## src/rtl/udma_qspi_cmd_buffer.sv

```systemverilog
// Elastic in-order command FIFO between the uDMA command channel and the QSPI master command input.
// Latency: a word pushed at edge N is presented at the output right after edge N (1 cycle).
// Backpressure: in_ready_o drops when full or during clr/reset; no same-cycle pop lookahead.
// Optional low-watermark refill event: define UDMA_QSPI_CMD_BUF_WM_EN.
module udma_qspi_cmd_buffer #(
  parameter  int DATA_WIDTH = 32,
  parameter  int DEPTH      = 4,
  localparam int LW         = $clog2(DEPTH) + 1,
  localparam int PW         = $clog2(DEPTH)
) (
  input  logic                  sys_clk_i,
  input  logic                  rst_i,
  input  logic                  clr_i,
  input  logic [DATA_WIDTH-1:0] in_data_i,
  input  logic                  in_valid_i,
  output logic                  in_ready_o,
  output logic [DATA_WIDTH-1:0] out_data_o,
  output logic                  out_valid_o,
  input  logic                  out_ready_i,
`ifdef UDMA_QSPI_CMD_BUF_WM_EN
  input  logic [LW-1:0]         wm_i,
  output logic                  wm_evt_o,
`endif
  output logic [LW-1:0]         level_o
);

  logic [DATA_WIDTH-1:0] mem_q [DEPTH];
  logic [DATA_WIDTH-1:0] mem_d [DEPTH];
  logic [PW-1:0]         wptr_q, wptr_d;
  logic [PW-1:0]         rptr_q, rptr_d;
  logic [LW-1:0]         level_q, level_d;
  logic                  full, empty, push, pop;

  // Handshake decode; the level counter is the sole full/empty source.
  always_comb begin
    full        = (level_q == LW'(DEPTH));
    empty       = (level_q == '0);
    in_ready_o  = !full && !rst_i && !clr_i;
    out_valid_o = !empty;
    out_data_o  = mem_q[rptr_q];
    level_o     = level_q;
    push        = in_valid_i && in_ready_o;
    pop         = out_valid_o && out_ready_i;
  end

  // Next-state for storage, pointers and level; a flush discards any concurrent pop.
  always_comb begin
    mem_d   = mem_q;
    wptr_d  = wptr_q;
    rptr_d  = rptr_q;
    level_d = level_q;
    if (push) begin
      mem_d[wptr_q] = in_data_i;
      wptr_d        = wptr_q + 1'b1;
    end
    if (pop) begin
      rptr_d = rptr_q + 1'b1;
    end
    if (push && !pop) begin
      level_d = level_q + 1'b1;
    end else if (pop && !push) begin
      level_d = level_q - 1'b1;
    end
    if (clr_i) begin
      wptr_d  = '0;
      rptr_d  = '0;
      level_d = '0;
    end
  end

  // State registers; reset additionally zeroes the storage array.
  always_ff @(posedge sys_clk_i) begin
    if (rst_i) begin
      for (int i = 0; i < DEPTH; i++) begin
        mem_q[i] <= '0;
      end
      wptr_q  <= '0;
      rptr_q  <= '0;
      level_q <= '0;
    end else begin
      mem_q   <= mem_d;
      wptr_q  <= wptr_d;
      rptr_q  <= rptr_d;
      level_q <= level_d;
    end
  end

`ifdef UDMA_QSPI_CMD_BUF_WM_EN
  logic wm_evt_q, wm_evt_d;

  // Fire when the level crosses from >= wm to < wm through pops only; a
  // threshold change alone cannot fire since it needs level_d < level_q.
  always_comb begin
    wm_evt_d = (wm_i != '0) && !clr_i && (level_q >= wm_i) && (level_d < wm_i);
    wm_evt_o = wm_evt_q;
  end

  // Registered event so it aligns with the cycle level_o shows the new value.
  always_ff @(posedge sys_clk_i) begin
    if (rst_i) begin
      wm_evt_q <= 1'b0;
    end else begin
      wm_evt_q <= wm_evt_d;
    end
  end
`endif

endmodule

```

## config.mk

```make
export PLATFORM = ihp-sg13g2
export DESIGN_NAME = udma_qspi_cmd_buffer
export DESIGN_NICKNAME = d
export VERILOG_FILES = /design/src/rtl/udma_qspi_cmd_buffer.sv
export SDC_FILE = /design/constraint.sdc
export NUM_CORES = 1
export LEC_CHECK = 0
export BUFFER_PORTS_ARGS = -buffer_cell sg13g2_buf_2
export CORE_UTILIZATION = 35
export DETAILED_ROUTE_END_ITERATION = 12
export PLACE_DENSITY = 0.59
export SLEW_MARGIN = 25
export SYNTH_ARGS = -nofsm -noshare
export SYNTH_HDL_FRONTEND = slang
export SYNTH_SLANG_ARGS = --single-unit
```

## constraint.sdc

```tcl
create_clock -name sys_clk_i -period 3.2 [get_ports sys_clk_i]
set_clock_uncertainty 0.15 [all_clocks]
set_input_delay 0.16 -clock sys_clk_i [delete_from_list [all_inputs] [get_ports sys_clk_i]]
set_output_delay 0.16 -clock sys_clk_i [all_outputs]
set_load 0.01 [all_outputs]
```

# Yosys cells after proc, flatten, opt, wreduce, memory -nomap -nowiden
# Index checks and enable logic that the tools add are counted.
[word_totals] reg_bits=135 in_bits=37 output_inout_bits=37 elab_cells=41
[op_classes] add_sub_neg=4 n_lt_le_gt_ge=3 n_eq_ne=1 muxes=8 bitwise_logic=2 reduce_logical=16
[op_table] cell="$bwmux 128" count=1
[op_table] cell="$mux 32" count=3
[op_table] cell="$bmux 32 s2" count=1
[op_table] cell="$demux 32 s2" count=1
[op_table] cell="$logic_and 1x1->1" count=7
[op_table] cell="$ge 3x3->1 const B" count=2
[op_table] cell="$logic_not 1->1" count=6
[op_table] cell="$mux 3" count=2
[op_table] cell="$not 2->3" count=2
[op_table] cell="$add 2x1->2 const B" count=2
[op_table] cell="$add 3x1->3 const B" count=1
[op_table] cell="$eq 3x3->1 const B" count=1
[op_table] cell="$logic_not 3->1" count=1
[op_table] cell="$lt 3x1->1 const B" count=1
[op_table] cell="$sub 3x1->3 const B" count=1
[op_table] cell="$reduce_bool 2->1" count=1
[op_table] cell="$reduce_or 2->1" count=1

# Longest topological paths before layout
# Gate-level depths: netlist of run 1.
[depth] depth_word=9 ltp_mapped=8 ltp_nobuf=4

# Worst setup path after synthesis of run 1
# Ideal clock, no wire load.
[synth_timing] path_kind="input -> register" startpoint="input rst_i" endpoint="register mem_q[100] (netlist bit)" arrival_ns=1.078 required_ns=2.928 slack_ns=1.850 path_stages=8 n_path_buf=4 cell_sequence="buf_4 > or2_1 > buf_4 > a21oi_2 > and4_1 > buf_2 > buf_4 > mux2_1"
[synth_between] elab_chain_cells=4
[synth_rtl] element="start: declaration" line_no="12" source="input logic rst_i,"
[synth_rtl] element="$logic_not 1->1" line_no="38" source="in_ready_o = !full && !rst_i && !clr_i;"
[synth_rtl] element="$logic_and 1x1->1 (2 in series)" line_no="38"
[synth_rtl] element="via in_ready_o" line_no="16" source="output logic in_ready_o,"
[synth_rtl] element="$logic_and 1x1->1" line_no="42" source="push = in_valid_i && in_ready_o;"
[synth_rtl] element="end signal: assignment" line_no="81" source="mem_q <= mem_d;"
[synth_rtl] element="end: declaration" line_no="27" source="logic [DATA_WIDTH-1:0] mem_q [DEPTH];"
# The timed path passes the listed nets, and every way through them passes these cells.
# A chain may end at the register's enable or synchronous reset.

# Final worst setup path of run 1
[layout_timing] startpoint="input rst_i" endpoint="register mem_q[50] (netlist bit)"
[layout_between] elab_chain_cells=4
[layout_rtl] element="$logic_not 1->1" line_no="38"
[layout_rtl] element="$logic_and 1x1->1 (2 in series)" line_no="38"
[layout_rtl] element="$logic_and 1x1->1" line_no="42"
# Several ways; a longest one is shown, not always the timed one.

==> flow_summary_export.csv, run 1 <==
group,metric,value,unit
logic_synthesis,synth_comb_area_leader,"multiplexers",
floorplan,ios,74,
sta,drv_fanout,1,
floorplan,die-area,49500,um2
floorplan,start_util,0.355,
power,leakage,1270,nW
global_routing,antenna_found_initial,0,
setup_path,crit_arrival,2.18,ns
sta,setup_violations,0,
sta,fin_crit_sh,0.648,
min_path,hp-class,"primary input to flip-flop",
drt,dr.pass1.iters,4,
logic_synthesis,yosysWarningCount,1,
logic_synthesis,synth_compound_area_frac,0.0108,
logic_synthesis,muxShareOfSynthArea,0.290,
global_routing,grt_pass1_wl,34300,um
floorplan,die_y,222,um
cts,cts_sinks,135,
global_routing,grtUsageTotal,0.0606,
floorplan,core.rowCount,49,
logic_synthesis,synth_xor_area_frac,0.00236,
placement,io_buffers,73,
setup_path,cp-end-kind,"flip-flop",
sta,rsz0062_at_grt,"false",
logic_synthesis,synthFlopType,"dfrbpq_1",
floorplan,tapCellCount,0,
setup_path,startpoint_type,"primary input",
logic_synthesis,synth_common_cells,"dfrbpq_1 (135), nor2b_1 (133), mux2_1 (129), mux4_1 (32), buf_1 (26)",
cts,cts.reportedPaths.clkPinSlew,0.03,ns
global_routing,metal3_usage,0.104,
setup_path,critical_path_required,3.30,ns
drt,routed-via-count,4435,
logic_synthesis,yosys.area_share.simple,0.116,
logic_synthesis,yosys.area.top_type,"dfrbpq_1",
global_routing,grt_max_degree,17,
cts,cts_hold_buf,37,
final_layout,layout.nets,856,
final_layout,fin_util,0.462,
sta,relSlewSlack,0.820,
logic_synthesis,ys_seq_area_frac,0.538,
drt,drt_iter0_markers,105,
outcome,violations,"fanout limit",
final_layout,fin_cells,824,
final_layout,drive_gt1_frac,0.152,
cts,cts_tree,"done",
cts,ctsResizeCount,0,
global_routing,grt_use_metal4,0,
cts,cts_root_buffer,"buf_8",
global_routing,grt.metal2_usage,0.142,
logic_synthesis,yosysMostFrequentCell,"dfrbpq_1",
sta,drv_slew,0,
final_layout,antenna_cells,0,
drt,drc_errors,0,
floorplan,dieWidth,222,um
outcome,outcome,"complete, but fails checks",
drt,routed_wl,21800,um
logic_synthesis,synth.avg_cell_area,23.8,um2
logic_synthesis,yosysUniqueCellTypes,27,
logic_synthesis,synth_top_area_share,0.538,
logic_synthesis,syn_inst,516,
cts,clock_latency,0.37,ns
sta,max_freq,0.482,GHz
final_layout,area_growth,29.8,%
cts,numCtsBuffers,49,
setup_path,critical_path_class,"primary input to flip-flop",
global_routing,gr-total-overflow,0,
job,maxCapViolCount,0,
sta,worst_pin_slew,0.452,ns
drt,viasPerCell,5.38,
power,peakVddDrop,0.00776,V
logic_synthesis,syn_area,12300,um2
sta,layout_min_cycle_time,2.07,ns
sta,setup_tns,0,ns
setup_path,cp_max_fo,8,
power,power_density,292,nW/um2
global_routing,top_usage_layer,"Metal2",
global_routing,grt_pass1_vias,5053,
sta,hold_violations,0,
cts,ctsLongestPathBuffers,3,
placement,place_inst,731,
floorplan,core_area,34600,um2
cts,htreeDepth,5,
placement,dp_hpwl,15900,um
logic_synthesis,synth_area_leaders,"dfrbpq_1 (54%), mux2_1 (19%), mux4_1 (9.9%)",
logic_synthesis,ys_ff_latch,135,
placement,gp_congestion,0.492,
cts,post-cts-setup-buffers,0,
drt,wire_per_inst,26.4,um
drt,postRouteAntennaNets,0,
[where the power goes]
part	internal [W]	switching, W	total, W
combinational	0.000115	0.0000956	0.000211
sequential	0.00234	0.0000121	0.00235
clock	0.00149	0.000617	0.00211
total	0.00394	0.000725	0.00467
[state kept, by name (all words and copies together), names as in the netlist]
register and flops:
wptr_q 2, mem_q 128, level_o 3, rptr_q 2
[metrics by stage]
step | power, W | hold slack (ns) | instance area, um2 | setup slack [ns]
after CTS | 0.00470 | 0.200 | 16000 | 1.12
after floorplan | 0.00249 | 0.139 | 13300 | 1.85
after global placement | 0.00255 | 0.202 | 13800 | 1.24
after detailed placement | 0.00255 | 0.219 | 13800 | 1.18
final | 0.00467 | 0.220 | 16000 | 1.13
after global routing | 0.00482 | 0.160 | 16000 | 1.02
[layer usage]
layer	share of wire	routed length, um
Metal5	0	0
Metal4	0.0061	134
Metal3	0.47	10200
Metal2	0.52	11400
[final timing paths]
| path | endpoint | slack (ns) | start | cells past startpoint |
|---|---|---|---|---|
| min | mem_q[102] | 0.22 | in_data_i[6] | 3 |
| min reg2reg | wptr_q[0] | 0.23 | wptr_q[0] | 2 |
| max reg2reg | mem_q[6] | 1.26 | level_o[1] | 6 |
| max | mem_q[50] | 1.13 | rst_i | 9 |
[worst max-delay path, stage by stage]
cell	delay [ns]
dlygate4sd3_1	0.36
buf_2	0.11
or2_1	0.13
buf_1	0.14
a21oi_2	0.12
nand4_1	0.36
buf_1	0.26
mux2_1	0.16
dlygate4sd3_1	0.37
[area by class of cell]
cell class	instances	area, um2
fillers	1977	18600
flip-flops and latches	135	6610
multi-input cells	331	5150
repair buffers	163	1650
clock buffers	49	1500
tie cells	135	980
clock inverters	7	38.1
inverters	4	21.8
[cells in the final DEF, fill, tap and decap left out]
cell	n
nand4_1	1
mux4_1	32
buf_16	16
o21ai_1	4
nor2_1	4
buf_1	51
nand3b_1	2
dfrbpq_1	135
nand2_1	2
inv_1	11
nand2b_1	2
and4_1	1
mux2_1	129
a21oi_1	3
nor2b_1	133
dlygate4sd3_1	37
tiehi	135
or3_1	2
a21o_1	2
buf_2	75
a21oi_2	1
nor3_1	1
buf_8	33
a221oi_1	2
nand3_1	6
xor2_1	2
nor4_1	1
or2_1	1
[cell families after synthesis]
group	count (synthesis)
flip-flops	135
XOR/XNOR	2
multiplexers	161
AO/OA/AOI/OAI	12
buffers and inverters	49
other	1
AND/OR/NAND/NOR	156
Note: power is estimated with default switching activity, not from simulation.
==> run 2: changes to the inputs <==
--- a/config.mk
+++ b/config.mk
@@ -8,7 +8,7 @@
 export BUFFER_PORTS_ARGS = -buffer_cell sg13g2_buf_2
 export CORE_UTILIZATION = 35
 export DETAILED_ROUTE_END_ITERATION = 12
-export PLACE_DENSITY = 0.59
+export PLACE_DENSITY = 0.61
 export SLEW_MARGIN = 25
 export SYNTH_ARGS = -nofsm -noshare
 export SYNTH_HDL_FRONTEND = slang
==> constraint.sdc (replaced) <==
create_clock -name sys_clk_i -period 1.7 [get_ports sys_clk_i]
set_clock_uncertainty 0.15 [all_clocks]
set_input_delay 0.085 -clock sys_clk_i [delete_from_list [all_inputs] [get_ports sys_clk_i]]
set_output_delay 0.085 -clock sys_clk_i [all_outputs]
set_load 0.01 [all_outputs]
==> run 2 against run 1 <==
Net effect: the run still ends with fanout limit unresolved; sequential power up 88%; routed wire length increased by 0.69%; non-clock buffer count is 8 higher; count of clock-buffer cells in the layout unchanged; clock power grew 87%; hold slack lost 0.076 ns; cell count up 0.97%; combinational power is 90% higher; largest cell class unchanged.
==> flow_summary_export.csv, run 2 (same netlist as run 1, synthesis figures left out) <==
group,metric,value,unit
outcome,outcome,"complete, but fails checks",
outcome,violations,"fanout limit",
power,leakage,1280,nW
min_path,hold_depth,3,
drt,wire_per_inst,26.4,um
sta,setup_violations,0,
cts,cts.reportedPaths.clkPinSlew,0.03,ns
sta,setup_tns,0,ns
cts,clock_latency,0.37,ns
final_layout,n_fill_cell,1939,
placement,place_inst,740,
sta,fin_crit_sh,0.924,
floorplan,tapCellCount,0,
setup_path,critical_path_class,"flip-flop to primary output",
drt,postRouteAntennaNets,0,
cts,cts_sinks,135,
global_routing,grt_pass1_vias,5080,
floorplan,die_y,222,um
cts,htreeDepth,5,
global_routing,grtUsageTotal,0.0609,
final_layout,largest_reg_flops,128,
floorplan,start_util,0.355,
min_path,hp-start,"in_data_i[4]",
setup_path,reg2reg_slack,0.20,ns
placement,gp_congestion,0.485,
final_layout,layout.nets,864,
placement,dp_hpwl,16200,um
min_path,hp-class,"primary input to flip-flop",
sta,max_freq,0.637,GHz
sta,relSlewSlack,0.900,
sta,fin_hold_ws,0.144,ns
final_layout,multi_input_area,5150,um2
sta,worst_pin_slew,0.251,ns
job,maxCapViolCount,0,
sta,layout_min_cycle_time,1.57,ns
final_layout,ff_latch_area,6610,um2
drt,viasPerCell,5.38,
final_layout,fin_cells,832,
global_routing,grt_max_degree,17,
floorplan,die-area,49500,um2
sta,drv_slew,0,
cts,cts_root_buffer,"buf_8",
setup_path,r2r-end,"mem_q[25]",
sta,drv_fanout,1,
setup_path,cp_max_fo,7,
cts,cts_tree,"done",
final_layout,largest_register,"mem_q",
placement,io_buffers,73,
power,peakVddDrop,0.00841,V
drt,drc_errors,0,
setup_path,startpoint_type,"flip-flop",
sta,rsz0062_at_grt,"false",
setup_path,cp-end-kind,"primary output",
drt,routed_wl,21900,um
setup_path,reg2reg_depth,6,
cts,numCtsBuffers,49,
drt,dr.pass1.iters,4,
setup_path,r2r_start,"level_o[1]",
final_layout,layout_common_cells,"dfrbpq_1 (135), tiehi (135), nor2b_1 (133)",
setup_path,crit_arrival,1.34,ns
final_layout,area_growth,30.6,%
sta,hold_violations,0,
power,power_density,546,nW/um2
drt,drt_iter0_markers,146,
cts,post-cts-setup-buffers,0,
global_routing,gr-total-overflow,0,
global_routing,grt_pass1_wl,34500,um
floorplan,core_area,34600,um2
drt,routed-via-count,4478,
floorplan,ios,74,
global_routing,antenna_found_initial,0,
min_path,hold_end,"mem_q[100]",
final_layout,fin_util,0.464,
cts,ctsLongestPathBuffers,3,
floorplan,dieWidth,222,um
final_layout,drive_gt1_frac,0.171,
floorplan,core.rowCount,49,
final_layout,antenna_cells,0,
setup_path,critical_path_required,1.46,ns
-- run 2: layout make-up --
| type | count | share of cell area |
|---|---|---|
| inverter | 4 | 0.00136 |
| sequential | 135 | 0.412 |
| timing repair buffer | 171 | 0.109 |
| clock inverter | 7 | 0.00237 |
| clock buffer | 49 | 0.0937 |
| multi-input combinational | 331 | 0.321 |
| tie | 135 | 0.0610 |
-- run 2: worst max path at each step --
stage,startpoint,end,slack [ns],depth (start not counted)
floorplan,level_o[0],mem_q[100],0.39,7
global placement,rst_i,mem_q[54],0.19,7
detailed placement,rst_i,mem_q[62],0.17,7
CTS,rptr_q[0],out_data_o[7],0.07,4
global route,rptr_q[0],out_data_o[7],0.003,4
finish,rptr_q[1],out_data_o[29],0.13,3
-- run 2: power breakdown --
part           internal (W)  switching [W]
clock               0.00280        0.00115
combinational      0.000219       0.000181
sequential          0.00440      0.0000230
-- run 2: metal layers --
metal | global-route usage | up-vias | wire [um]
Metal5 | 0 | - | 0
Metal4 | 0.000266 | 0 | 151
Metal3 | 0.102 | 22 | 10000
Metal2 | 0.146 | 2014 | 11800
Metal1 | - | 2442 | -
-- run 2: repair_timing --
item	CTS	global route
hold buffers	36	0
resized for setup	0	0
endpoints found under the hold margin	135	0
-- run 2: critical path: stages (launching register included) --
cell and delay [ns]:
dfrbpq_1 0.32, buf_1 0.26, mux4_1 0.30, buf_2 0.09
-- run 2: metrics by stage --
| step | area, um2 | power [W] | setup WS [ns] |
|---|---|---|---|
| after floorplan | 13300 | 0.00468 | 0.394 |
| after global placement | 13900 | 0.00480 | 0.192 |
| after detailed placement | 13900 | 0.00481 | 0.170 |
| after CTS | 16100 | 0.00884 | 0.0690 |
| after global routing | 16100 | 0.00904 | 0.00329 |
| final | 16100 | 0.00878 | 0.130 |
==> run 3: changes to the inputs <==
==> constraint.sdc (replaced) <==
create_clock -name sys_clk_i -period 1.7 [get_ports sys_clk_i]
set_clock_uncertainty 0.15 [all_clocks]
set_input_delay 0.34 -clock sys_clk_i [delete_from_list [all_inputs] [get_ports sys_clk_i]]
set_output_delay 0.34 -clock sys_clk_i [all_outputs]
set_load 0.01 [all_outputs]
==> run 3 against run 2 <==
Net effect: the run still ends with fanout limit unresolved; routed wire length rose by 0.69%; global-route usage is 0.055 points higher; via count down 1.7%; largest cell class unchanged.
==> flow_summary_export.csv, run 3 (same netlist as run 1, synthesis figures left out) <==
group,metric,value,unit
global_routing,grt_pass1_vias,4977,
drt,postRouteAntennaNets,0,
sta,setup_tns,0,ns
final_layout,layout_common_cells,"tiehi (135), nor2b_1 (133), dfrbpq_1 (133)",
cts,cts.reportedPaths.clkPinSlew,0.02,ns
outcome,outcome,"complete, but fails checks",
sta,layout_min_cycle_time,1.64,ns
global_routing,metal3_usage,0.103,
power,p_sw,0.00136,W
sta,relSlewSlack,0.918,
final_layout,ff_latch_area,6620,um2
global_routing,top_usage_layer,"Metal2",
setup_path,startpoint_type,"flip-flop",
floorplan,die_y,222,um
global_routing,antenna_found_initial,0,
final_layout,layout.nets,836,
sta,fin_crit_sh,0.963,
cts,cts_root_buffer,"buf_8",
cts,cts_sinks,135,
power,power,0.00874,W
sta,worst_pin_slew,0.205,ns
setup_path,reg2reg_slack,0.32,ns
min_path,hp-class,"primary input to flip-flop",
setup_path,slowest_delay,0.28,ns
drt,routed-via-count,4400,
floorplan,tapCellCount,0,
cts,cts_tree,"done",
final_layout,fin_util,0.459,
setup_path,critical_path_class,"flip-flop to primary output",
floorplan,core.rowCount,49,
global_routing,gr-total-overflow,0,
power,leakage,1280,nW
power,power_frac_seq,0.506,
final_layout,drive_gt1_frac,0.199,
placement,io_buffers,73,
sta,rsz0062_at_grt,"false",
floorplan,die-area,49500,um2
power,power_density,551,nW/um2
cts,htreeDepth,5,
final_layout,largest_register,"mem_q",
global_routing,grtUsageTotal,0.0615,
outcome,violations,"fanout limit",
drt,wl_metal4,129,um
sta,fin_hold_ws,0.0381,ns
setup_path,reg2reg_depth,6,
sta,setup_violations,0,
drt,viasPerCell,5.47,
cts,numCtsBuffers,49,
drt,routed_wl,22100,um
global_routing,grt.metal2_usage,0.147,
power,combPwrFrac,0.042,
min_path,hold_end,"mem_q[33]",
drt,drc_errors,0,
floorplan,start_util,0.355,
drt,wire_per_inst,27.5,um
final_layout,n_fill_cell,1959,
setup_path,crit_arrival,1.15,ns
job,maxCapViolCount,0,
sta,hold_violations,0,
drt,wl_metal3,10200,um
power,swShare,0.155,
setup_path,cp_max_fo,8,
placement,dp_hpwl,16500,um
final_layout,antenna_cells,0,
sta,drv_fanout,1,
floorplan,ios,74,
setup_path,critical_path_required,1.21,ns
placement,gp_congestion,0.484,
drt,dr.pass1.iters,4,
drt,drt-metal2-wl,11800,um
global_routing,grt_max_degree,17,
final_layout,area_growth,29.2,%
final_layout,mostFrequentLayoutCell,"tiehi",
cts,clock_latency,0.36,ns
final_layout,multi_input_area,5150,um2
setup_path,r2r_start,"level_o[1]",
power,p_clk_frac,0.452,
min_path,hp-start,"in_data_i[1]",
power,internal_power,0.00739,W
setup_path,slowest_stage,"mux4_1",
floorplan,dieWidth,222,um
drt,drt_iter0_markers,159,
global_routing,grt_pass1_wl,34600,um
sta,drv_slew,0,
setup_path,r2r-end,"mem_q[9]",
setup_path,cp-end-kind,"primary output",
min_path,hold_depth,2,
global_routing,grt_use_metal4,0,
final_layout,largest_reg_flops,128,
setup_path,cp_cell_sequence,"buf_4 -> mux4_1 -> buf_2",
power,peakVddDrop,0.00587,V
floorplan,core_area,34600,um2
cts,ctsLongestPathBuffers,3,
sta,max_freq,0.611,GHz
[run 3: changes by cell type in the layout (fill, tap and decap cells not counted)]
cell,before,now
buf_2,89,81
buf_4,3,11
dfrbpq_2,0,2
dfrbpq_1,135,133
buf_1,43,35
buf_16,16,18
buf_8,33,47
dlygate4sd3_1,36,0
[run 3: worst max path at each step]
stage / start / cells after the start / end
2_1_floorplan: rst_i / 8 / mem_q[100]
3_3_place_gp: rst_i / 7 / mem_q[21]
3_5_place_dp: rst_i / 7 / mem_q[19]
4_1_cts: rptr_q[1] / 4 / out_data_o[25]
5_1_grt: rptr_q[1] / 3 / out_data_o[13]
6_report: rptr_q[1] / 3 / out_data_o[13]
[run 3: timing repair]
| action | 4_1_cts | 5_1_grt |
|---|---|---|
| hold buffers | 0 | 0 |
| cloned | 0 | 0 |
| setup buffers | 0 | 3 |
| setup endpoints to repair | 28 | 13 |
| gates resized for setup | 7 | 5 |
| pin swaps | 0 | 0 |
[run 3: critical path: cells and delay by family (launching register included)]
kind,cells,cell delay [ns]
buffers and inverters,2,0.28
multiplexers,1,0.28
flip-flops,1,0.22
[run 3: through the flow]
stage,instance area (um2),instances,setup slack (ns)
2_1_floorplan,13300,650,0.170
3_3_place_gp,14300,745,0.0378
3_5_place_dp,14300,745,0.0318
4_1_cts,15800,801,0.00776
5_1_grt,15900,804,0.00155
6_report,15900,804,0.0636
[run 3: cell type report]
class,count,area share
Clock buffer,49,0.0947
Clock inverter,7,0.00240
Inverter,4,0.00137
Multi-Input combinational cell,331,0.324
Sequential cell,135,0.417
Tie cell,135,0.0617
Timing Repair Buffer,143,0.0988
[run 3: per-layer routing]
layer	up-vias	part of all wire
Metal1	2391	-
Metal2	1983	0.53
Metal3	26	0.46
Metal4	0	0.0058
Metal5	-	0
[run 3: power by group through the flow]
stage	sequential, W	clock [W]	combinational [W]
6_report	0.00442	0.00395	0.000367
4_1_cts	0.00442	0.00401	0.000368
2_1_floorplan	0.00445	0	0.000230
5_1_grt	0.00443	0.00417	0.000405
3_5_place_dp	0.00446	0	0.000366
3_3_place_gp	0.00446	0	0.000362
